`config.mk`:
```
export PLATFORM = ihp-sg13g2
export DESIGN_NAME = signed_bcd_conv_v
export DESIGN_NICKNAME = d
export VERILOG_FILES = /design/src/rtl/signed_bcd_pkg_v.sv /design/src/rtl/bcd_add3_v.sv /design/src/rtl/signed_bcd_conv_v.sv
export SDC_FILE = /design/constraint.sdc
export NUM_CORES = 1
export LEC_CHECK = 0
export ABC_AREA = 1
export BUFFER_PORTS_ARGS = -buffer_cell sg13g2_buf_2
export CAP_MARGIN = 20
export CORE_ASPECT_RATIO = 0.9
export CORE_MARGIN = 18
export CORE_UTILIZATION = 49
export CTS_CLUSTER_DIAMETER = 100
export DETAILED_ROUTE_END_ITERATION = 10
export PLACE_DENSITY = 0.72
export SYNTH_ARGS = -nofsm -noshare
export SYNTH_HDL_FRONTEND = slang
export SYNTH_SLANG_ARGS = --single-unit
```
`constraint.sdc`:
```
create_clock -name i_clk -period 2 [get_ports i_clk]
set_clock_uncertainty 0.15 [all_clocks]
set_input_delay 0.4 -clock i_clk [delete_from_list [all_inputs] [get_ports i_clk]]
set_output_delay 0.4 -clock i_clk [all_outputs]
set_load 0.1 [all_outputs]
```
`src/rtl/signed_bcd_pkg_v.sv`:
```
// Shared types and constants for the signed binary-to-BCD conversion stage.
package signed_bcd_pkg_v;

  typedef enum logic [1:0] {
    IDLE  = 2'd0,
    SHIFT = 2'd1,
    DONE  = 2'd2
  } state_t;

  localparam int unsigned BCD_W      = 4;
  localparam int unsigned NUM_DIGITS = 3;
  localparam logic [BCD_W-1:0] BCD_BLANK = 4'hF;

endpackage

```
`src/rtl/bcd_add3_v.sv`:
```
// Double-dabble digit corrector: adds 3 to a BCD digit that is 5 or more.
module bcd_add3_v
  import signed_bcd_pkg_v::*;
(
  input  logic [BCD_W-1:0] digit,
  output logic [BCD_W-1:0] adj_c
);

  always_comb begin
    adj_c = digit;
    if (digit >= BCD_W'(5)) adj_c = digit + BCD_W'(3);
  end

endmodule

```
`src/rtl/signed_bcd_conv_v.sv`:
```
// Signed two's-complement to sign + 3-digit BCD converter (multi-cycle double-dabble).
// Optional LEADING_ZERO_BLANK_EN: blank leading zero digits and suppress the sign of zero.
module signed_bcd_conv_v
  import signed_bcd_pkg_v::*;
#(
  parameter int unsigned W = 9
) (
  input  logic               i_clk,
  input  logic               i_rst,
  input  logic               i_start,
  input  logic [W-1:0]       i_fu,
  output logic               o_busy,
  output logic               o_done,
  output logic               o_sign,
  output logic [BCD_W-1:0]   o_hund,
  output logic [BCD_W-1:0]   o_tens,
  output logic [BCD_W-1:0]   o_ones
);

  localparam int unsigned SCR_W = BCD_W * NUM_DIGITS;
  localparam int unsigned CNT_W = 4;

  state_t             state;
  state_t             state_nxt;
  logic [SCR_W-1:0]   scratch;
  logic [SCR_W-1:0]   scratch_adj;
  logic [W-1:0]       mag;
  logic               sign_r;
  logic [CNT_W-1:0]   count;
  logic               last_shift_c;
  logic [BCD_W-1:0]   hund_c;
  logic [BCD_W-1:0]   tens_c;
  logic [BCD_W-1:0]   ones_c;

  assign last_shift_c = (count == CNT_W'(W - 1));
  assign hund_c = scratch[2*BCD_W +: BCD_W];
  assign tens_c = scratch[1*BCD_W +: BCD_W];
  assign ones_c = scratch[0*BCD_W +: BCD_W];

  // Per-digit add-3 correction applied before every shift
  for (genvar g = 0; g < NUM_DIGITS; g++) begin : g_add3
    bcd_add3_v u_add3 (
      .digit (scratch[g*BCD_W +: BCD_W]),
      .adj_c (scratch_adj[g*BCD_W +: BCD_W])
    );
  end

  always_comb begin
    state_nxt = state;
    case (state)
      IDLE:    if (i_start) state_nxt = SHIFT;
      SHIFT:   if (last_shift_c) state_nxt = DONE;
      DONE:    state_nxt = IDLE;
      default: state_nxt = IDLE;
    endcase
  end

  always_ff @(posedge i_clk) begin
    if (i_rst) begin
      state   <= IDLE;
      scratch <= '0;
      mag     <= '0;
      sign_r  <= 1'b0;
      count   <= '0;
      o_busy  <= 1'b0;
      o_done  <= 1'b0;
      o_sign  <= 1'b0;
      o_hund  <= '0;
      o_tens  <= '0;
      o_ones  <= '0;
    end else begin
      state  <= state_nxt;
      // Busy stays up through the cycle in which o_done is presented
      o_busy <= (state != IDLE) || i_start;
      o_done <= (state == DONE);
      case (state)
        IDLE: begin
          if (i_start) begin
            sign_r  <= i_fu[W-1];
            mag     <= i_fu[W-1] ? W'(-i_fu) : i_fu;
            scratch <= '0;
            count   <= '0;
          end
        end
        SHIFT: begin
          {scratch, mag} <= {scratch_adj, mag} << 1;
          count          <= count + CNT_W'(1);
        end
        DONE: begin
          o_ones <= ones_c;
`ifdef LEADING_ZERO_BLANK_EN
          o_hund <= (hund_c == '0) ? BCD_BLANK : hund_c;
          o_tens <= ((hund_c == '0) && (tens_c == '0)) ? BCD_BLANK : tens_c;
          o_sign <= (scratch == '0) ? 1'b0 : sign_r;
`else
          o_hund <= hund_c;
          o_tens <= tens_c;
          o_sign <= sign_r;
`endif
        end
        default: ;
      endcase
    end
  end

endmodule

```
==> impl_metrics.py, run 1 <==
metrics = {
    "outcome": {
        "outcome": "complete, no violations",
    },
    "drt": {
        "drt_iter0_drc": 79,
        "num_vias": 1793,
        "via_per_inst": 5.23,
        "firstDrtPassIters": 4,
        "route.metal4.wl_um": 139,
        "wl_um": 6130,
        "drc_errors": 0,
        "drt-wirelength-per-cell_um": 17.9,
        "antenna_left": 0,
        "metal3_length_um": 2570,
        "metal2_length_um": 3420,
    },
    "yosys": {
        "synth_top_area_share_pct": 53.3,
        "muxShareOfSynthArea_pct": 0,
        "postSynthAreaPerCell_um2": 15.5,
        "synth_xor_xnor_area_share_pct": 2.94,
        "synth_ff_type": "dfrbpq_1",
        "synth-simple-area-share_pct": 16.4,
        "ys_top_cells_by_area": "dfrbpq_1 53%, a21oi_1 8.5%, o21ai_1 6.7%",
        "yosys_warnings": 1,
        "synth_compound_area_share_pct": 18.8,
        "synth_common_cells": "43 x dfrbpq_1, 37 x a21oi_1, 36 x nand2_1",
        "netlist_area_um2": 3960,
        "syn_inst": 256,
        "synth_seq_area_share_pct": 53.3,
        "synth-seq-cells": 43,
        "synth_top_cell_by_area": "dfrbpq_1",
        "synth_cell_types": 21,
        "yosysMostFrequentCell": "dfrbpq_1",
        "synth_comb_area_leader": "compound AO/OA/AOI/OAI gates",
    },
    "finish": {
        "final_cell_area_um2": 4640,
        "n_antenna_cell": 0,
        "num-fill-cells": 438,
        "final_nets": 352,
        "multi_input_area_um2": 1510,
        "drive_above_1_share_pct": 12.8,
        "area_delta_synth_final_pct": 17.2,
        "regArea_um2": 2110,
    },
    "global_routing": {
        "grt_pass1_wl_um": 10500,
        "grt_max_degree": 9,
        "grt-ovfl-total": 0,
        "first_global_vias": 1863,
        "antenna_found_initial": 0,
        "grtUsageTotal_pct": 5.89,
    },
    "sta": {
        "fmax_mhz": 737,
        "hold_viol": 0,
        "fin_crit_ns": 1.36,
        "setup_violations": 0,
        "maxSlewViolCount": 0,
        "tightestPinTransition_ns": 0.503,
        "tns_ns": 0,
        "setup_ws_ns": 0.643,
        "slew_headroom_pct": 80.0,
        "rsz0062_at_grt": "no",
        "drv_fanout": 0,
        "fin_crit_sh_pct": 67.9,
    },
    "worst_setup_path": {
        "crit_required_ns": 1.95,
        "critPathKind": "reg -> reg",
        "cp_max_fo": 8,
        "reg2reg_slack_ns": 0.64,
        "endpoint_kind": "flop",
        "critPathLaunchType": "flop",
        "crit_arrival_ns": 1.31,
    },
    "die": {
        "initial_core_util_pct": 50.6,
        "die_x_um": 131,
        "die_h_um": 121,
        "rows": 22,
        "taps": 0,
        "core_um2": 7820,
        "pin_count": 27,
        "fp.dieArea_um2": 15800,
    },
    "cts": {
        "clockRootBuffer": "buf_4",
        "clockBufferDepth": 2,
        "holdBufCountCts": 0,
        "cts.repair_timing.setup_buffer_count": 0,
        "numCtsBuffers": 9,
        "cts_sinks": 43,
        "insertion_delay_ns": 0.23,
        "cts_htree_levels": 3,
        "cts_resized": 0,
        "cts_tree": "built",
        "clk_pin_slew_ns": 0.04,
    },
    "power_and_ir_drop": {
        "total_power_mw": 1.66,
        "intPower_mw": 1.39,
        "seq_power_share_pct": 71.7,
        "p_leak_nw": 215,
        "p_sw_share_pct": 16.3,
        "power.density_nw_per_um2": 358,
        "ir_worst_vdd_mv": 5.77,
        "power_frac_clock_pct": 22.0,
        "combinationalPowerShare_pct": 6.2,
        "p_sw_uw": 270,
    },
    "placed_design": {
        "portBuffers": 26,
        "routabilityCongestion": 0.462,
        "dpl_cell_area_um2": 4480,
        "pre_cts_slack_ns": 0.421,
        "hpwl_um": 4790,
    },
    "flow_run": {
        "maxCapViolations": 0,
    },
    "hold_path": {
        "hold_class": "reg -> reg",
    },
}
[power by group through the flow]
stage               sequential, mW  combinational [mW]  clock (mW)
finish                        1.19               0.103       0.366
global route                  1.19               0.119       0.415
CTS                           1.19               0.103       0.378
detailed placement            1.21               0.102           0
global placement              1.21               0.100           0
floorplan                     1.21              0.0753           0
[per-stage QoR]
step           util (%)  hold WS [ns]  std cells
3_5_place_dp       57.2         0.135        329
6_report           59.3         0.141        343
2_1_floorplan         -         0.113        298
4_1_cts            59.3         0.148        343
5_1_grt            59.3         0.146        343
3_3_place_gp       57.2         0.134        329
[path summary, 6_finish.rpt]
path | cells past startpoint | endpoint | from
setup / recovery | 5 | mag[4] | state[1]
hold / removal | 1 | count[3] | count[3]
setup reg to reg | 5 | mag[4] | state[1]
hold reg to reg | 1 | count[3] | count[3]
[state kept, by name, summed over array words and instances, names as in the netlist, 2 cells and up]
| name | cells |
|---|---|
| mag | 9 |
| o_ones | 4 |
| o_hund | 4 |
| o_tens | 4 |
| scratch | 12 |
| state | 2 |
| count | 4 |
[cell families (layout without fill, tap and decap cells)]
group                     Yosys count  after routing
buffers and inverters              46             91
AOI/OAI and AO/OA                  78             78
DFF                                43             43
xor gates and xnor gates            8              8
and+or+nand+nor                    80             80
other                               1             43
[metal layers]
| layer | vias to the layer above | GRT usage, % | part of all wire, % |
|---|---|---|---|
| Metal1 | 1002 | - | - |
| Metal2 | 767 | 15.5 | 56 |
| Metal3 | 24 | 8.93 | 42 |
| Metal4 | 0 | 0.219 | 2.3 |
| Metal5 | - | 0 | 0 |
[final cells by class]
type                    count  area share (%)
flip-flops and latches     43            45.4
inverters                  35            4.31
repair buffers             42            7.59
clock inverters             5           0.587
tie cells                  43            6.73
clock buffers               9            2.82
multi-input cells         166            32.5
[cells in the final DEF, fill, tap and decap left out, types with 2 or more instances in the layout]
cell type / count
nor2_2: 5
nand3_1: 14
nor2_1: 15
nor3_1: 5
a21oi_1: 37
a21o_1: 7
o21ai_1: 29
a22oi_1: 5
tiehi: 43
buf_2: 26
dfrbpq_1: 43
xnor2_1: 8
buf_1: 16
nand4_1: 3
nand2_1: 36
buf_4: 9
inv_2: 2
inv_1: 37
[worst max-delay path, cell delays in order (launching register included)]
cell and delay, ns:
dfrbpq_1 0.22, nor3_1 0.43, buf_1 0.21, a21o_1 0.10
o21ai_1 0.06, a21oi_1 0.07
No activity file was read; power rests on OpenSTA's default activity.
==> inputs of run 2 (changes only) <==
Clock period 2 ns to 1.4 ns, I/O delays scaled along.
==> run 2 against run 1 <==
Combinational power grew 49%. Clock power grew 43%. Power grew 43%. First-iteration DRC count shrank 18%. Cell count grew 1.5%. Non-clock buffer count grew 5. Critical path type unchanged. Largest cell class unchanged. Largest power group unchanged.
==> impl_metrics.py, run 2 (synthesis results as in run 1) <==
metrics = {
    "outcome": {
        "outcome": "complete, no violations",
    },
    "worst_setup_path": {
        "crit_arrival_ns": 1.15,
        "critPathKind": "reg -> reg",
        "critPathBufInv": 2,
        "critPathMaxStageDelay_ns": 0.23,
        "crit_required_ns": 1.35,
        "critPathLaunchType": "flop",
        "reg2reg_from": "state[1]",
        "cp_cell_sequence": "nor3_1 > nor2_2 > inv_2 > buf_1 > nand2_1 > a21oi_1",
        "crit_family": "simple AND/OR/NAND/NOR gates",
        "rr_worst_depth": 6,
        "cp_max_fo": 8,
        "endpoint_kind": "flop",
        "crit_slowest_cell": "dfrbpq_1",
        "reg2reg_slack_ns": 0.20,
        "r2r_end": "mag[4]",
    },
    "die": {
        "fp.dieArea_um2": 15800,
        "rows": 22,
        "die_x_um": 131,
        "die_h_um": 121,
        "initial_core_util_pct": 50.6,
        "taps": 0,
        "pin_count": 27,
        "core_um2": 7820,
    },
    "sta": {
        "drv_fanout": 0,
        "fin_crit_ns": 1.20,
        "hold_viol": 0,
        "maxSlewViolCount": 0,
        "hold_ws_ns": 0.125,
        "tns_ns": 0,
        "setup_ws_ns": 0.197,
        "fmax_mhz": 831,
        "fin_crit_sh_pct": 85.9,
        "tightestPinTransition_ns": 0.238,
        "slew_headroom_pct": 90.5,
        "rsz0062_at_grt": "no",
        "setup_violations": 0,
    },
    "power_and_ir_drop": {
        "p_sw_uw": 390,
        "combinationalPowerShare_pct": 6.4,
        "power_frac_clock_pct": 22.0,
        "p_leak_nw": 212,
        "intPower_mw": 1.99,
        "power.density_nw_per_um2": 508,
        "seq_power_share_pct": 71.5,
        "p_sw_share_pct": 16.4,
        "ir_worst_vdd_mv": 5.78,
        "total_power_mw": 2.38,
    },
    "hold_path": {
        "hold_start": "i_start",
        "hold_path_depth": 3,
        "worstHoldEndpoint": "o_busy",
        "hold_class": "in -> reg",
    },
    "cts": {
        "clk_pin_slew_ns": 0.05,
        "holdBufCountCts": 0,
        "cts_htree_levels": 3,
        "numCtsBuffers": 9,
        "cts.repair_timing.setup_buffer_count": 0,
        "cts_resized": 0,
        "clockRootBuffer": "buf_4",
        "insertion_delay_ns": 0.23,
        "clockBufferDepth": 2,
        "cts_sinks": 43,
        "cts_tree": "built",
    },
    "finish": {
        "largestRegisters": "scratch (12), mag (9)",
        "drive_above_1_share_pct": 13.2,
        "area_delta_synth_final_pct": 18.3,
        "mostFrequentLayoutCells": "43 x dfrbpq_1, 43 x tiehi, 37 x inv_1, 37 x a21oi_1, 36 x nand2_1",
        "n_antenna_cell": 0,
        "multi_input_area_um2": 1510,
        "fin_cells": 348,
        "final_nets": 357,
        "regArea_um2": 2110,
        "num-fill-cells": 437,
        "regMostFlops": "scratch",
        "largest_reg_flops": 12,
    },
    "global_routing": {
        "first_global_vias": 1846,
        "grt_max_degree": 9,
        "grt_pass1_wl_um": 10400,
        "grtUsageTotal_pct": 5.93,
        "grt-ovfl-total": 0,
        "antenna_found_initial": 0,
    },
    "drt": {
        "metal3_length_um": 2530,
        "metal2_length_um": 3570,
        "drt_iter0_drc": 65,
        "via_per_inst": 5.25,
        "route.metal4.wl_um": 81,
        "drc_errors": 0,
        "num_vias": 1828,
        "drt-wirelength-per-cell_um": 17.8,
        "antenna_left": 0,
        "wl_um": 6180,
        "firstDrtPassIters": 4,
    },
    "flow_run": {
        "maxCapViolations": 0,
    },
    "placed_design": {
        "hpwl_um": 4850,
        "routabilityCongestion": 0.459,
        "dpl.cell_count": 334,
        "portBuffers": 26,
        "pre_cts_slack_ns": 0.113,
    },
}
-- run 2: changes by cell type in the layout (fill, tap and decap cells not counted), sizes merged --
cell and delta:
buf +5
-- run 2: power by group through the flow --
stage                     combinational (mW)  sequential, mW  clock, mW
after floorplan                        0.108            1.73          0
after global placement                 0.150            1.72          0
after detailed placement               0.152            1.72          0
after CTS                              0.152            1.70      0.538
after global routing                   0.175            1.70      0.587
final                                  0.153            1.70      0.524
-- run 2: cell type report --
cell class | count | area share, %
clock buffer | 9 | 2.79
inverter | 35 | 4.26
sequential | 43 | 45.0
clock inverter | 5 | 0.581
timing repair buffer | 47 | 8.49
tie | 43 | 6.67
multi-input combinational | 166 | 32.2
-- run 2: worst max-delay path by stage --
| stage | slack (ns) | cells after the start | from | end |
|---|---|---|---|---|
| floorplan | 0.33 | 7 | i_fu[0] | mag[8] |
| global placement | 0.13 | 8 | i_fu[0] | mag[7] |
| detailed placement | 0.11 | 8 | i_fu[0] | mag[7] |
| CTS | 0.19 | 6 | state[1] | mag[4] |
| global route | 0.06 | 6 | state[1] | mag[5] |
| finish | 0.20 | 6 | state[1] | mag[4] |
-- run 2: per-layer routing --
layer	part of all wire (%)	global-route usage, %	up-vias
Metal1	-	-	1025
Metal4	1.3	0	2
Metal3	41	8.55	30
Metal5	0.016	0	-
Metal2	58	16.4	771
-- run 2: per-stage QoR --
| step | area, µm² | utilization (%) |
|---|---|---|
| 2_1_floorplan | 4260 | - |
| 3_3_place_gp | 4520 | 57.8 |
| 3_5_place_dp | 4520 | 57.8 |
| 4_1_cts | 4680 | 59.8 |
| 5_1_grt | 4680 | 59.8 |
| 6_report | 4680 | 59.8 |
-- run 2: worst min-delay path: cells and delay by family --
kind	cells	cell delay, ns
AND/OR/NAND/NOR	2	0.11
buffers and inverters	1	0.06
==> inputs of run 3 (changes only) <==
Clock period 1.4 ns to 1.3 ns, I/O delays scaled along.
==> run 3 against run 2 <==
Count of clock-buffer cells in the layout is the same. Cell count shrank 0.29%. Combinational power grew 11%.
==> impl_metrics.py, run 3 (synthesis results as in run 1) <==
metrics = {
    "sta": {
        "tns_ns": 0,
        "rsz0062_at_grt": "no",
        "fmax_mhz": 842,
        "drv_fanout": 0,
        "maxSlewViolCount": 0,
        "fin_crit_sh_pct": 91.3,
        "setup_violations": 0,
        "tightestPinTransition_ns": 0.216,
        "slew_headroom_pct": 91.4,
        "hold_viol": 0,
        "fin_crit_ns": 1.19,
        "setup_ws_ns": 0.113,
    },
    "global_routing": {
        "antenna_found_initial": 0,
        "first_global_vias": 1771,
        "metal2_usage_pct": 15.9,
        "top_usage_layer": "Metal2",
        "grt_pass1_wl_um": 10300,
        "grt_max_degree": 9,
        "grt-ovfl-total": 0,
        "metal4_usage_pct": 0,
        "grtUsageTotal_pct": 5.87,
        "grtUsagemetal3_pct": 8.68,
    },
    "worst_setup_path": {
        "critPathLaunchType": "flop",
        "crit_required_ns": 1.25,
        "crit_arrival_ns": 1.14,
        "endpoint_kind": "flop",
        "cp_max_fo": 8,
        "critPathKind": "reg -> reg",
    },
    "finish": {
        "fin_cells": 347,
        "largest_reg_flops": 12,
        "area_delta_synth_final_pct": 18.6,
        "mostFrequentLayoutCells": "43 x dfrbpq_1, 43 x tiehi, 37 x inv_1, 37 x a21oi_1, 36 x nand2_1",
        "regMostFlops": "scratch",
        "final_nets": 356,
        "final_cell_area_um2": 4690,
        "drive_above_1_share_pct": 14.7,
        "n_antenna_cell": 0,
        "largestRegisters": "scratch (12), mag (9)",
    },
    "placed_design": {
        "dpl.cell_count": 333,
        "hpwl_um": 4940,
        "routabilityCongestion": 0.461,
        "portBuffers": 26,
        "pre_cts_slack_ns": 0.0496,
        "dpl_cell_area_um2": 4530,
    },
    "cts": {
        "numCtsBuffers": 9,
        "cts_tree": "built",
        "holdBufCountCts": 0,
        "clockRootBuffer": "buf_4",
        "cts.repair_timing.setup_buffer_count": 0,
        "insertion_delay_ns": 0.23,
        "cts_htree_levels": 3,
        "clk_pin_slew_ns": 0.05,
        "clockBufferDepth": 2,
        "cts_sinks": 43,
        "cts_resized": 0,
    },
    "drt": {
        "drc_errors": 0,
        "num_vias": 1796,
        "drt_iter0_drc": 58,
        "firstDrtPassIters": 4,
        "via_per_inst": 5.18,
        "antenna_left": 0,
        "wl_um": 6380,
        "drt-wirelength-per-cell_um": 18.4,
    },
    "die": {
        "rows": 22,
        "initial_core_util_pct": 50.6,
        "core_um2": 7820,
        "die_x_um": 131,
        "die_h_um": 121,
        "fp.dieArea_um2": 15800,
        "taps": 0,
        "pin_count": 27,
    },
    "power_and_ir_drop": {
        "p_leak_nw": 211,
        "ir_worst_vdd_mv": 3.76,
        "power.density_nw_per_um2": 548,
    },
    "flow_run": {
        "maxCapViolations": 0,
    },
    "outcome": {
        "outcome": "complete, no violations",
    },
    "hold_path": {
        "hold_class": "in -> reg",
    },
}
-- run 3: changes by cell type in the layout (fill, tap and decap cells not counted), sizes merged --
cell	previous run	this run
buf	56	55
-- run 3: through the flow --
stage / total power [mW] / util [%] / hold slack [ns]
2_1_floorplan: 1.98 / - / 0.113
3_3_place_gp: 2.02 / 58.0 / 0.128
3_5_place_dp: 2.02 / 58.0 / 0.136
4_1_cts: 2.59 / 60.0 / 0.0507
5_1_grt: 2.67 / 60.0 / 0.0523
6_report: 2.57 / 60.0 / 0.0547
-- run 3: area by class of cell --
class | instances | area (µm²)
tie | 43 | 312
multi-input combinational | 166 | 1510
sequential | 43 | 2110
fill | 444 | 3130
clock inverter | 5 | 27.2
clock buffer | 9 | 131
inverter | 35 | 200
timing repair buffer | 46 | 408
-- run 3: worst max-delay path: stages, from the launching register on --
cell,delay [ns]
dfrbpq_1,0.23
inv_1,0.06
nor2_2,0.14
buf_1,0.20
a21o_1,0.15
o21ai_1,0.05
a21oi_1,0.08
-- run 3: path summary, 6_finish.rpt --
path / slack [ns] / start / to / cells after the start
hold reg to reg: 0.15 / count[2] / count[2] / 2
setup reg to reg: 0.11 / state[0] / mag[4] / 6
setup / recovery: 0.11 / state[0] / mag[4] / 6
hold / removal: 0.05 / i_rst / state[0] / 2
-- run 3: routing by layer --
metal   vias to the layer above  routed length [µm]
Metal1                     1010                   -
Metal2                      755                3590
Metal3                       31                2660
Metal4                        0                 131
Metal5                        -                   0
-- run 3: power breakdown --
part	switching, mW	internal [mW]
Combinational	0.110	0.0592
Sequential	0.0118	1.82
Clock	0.304	0.266
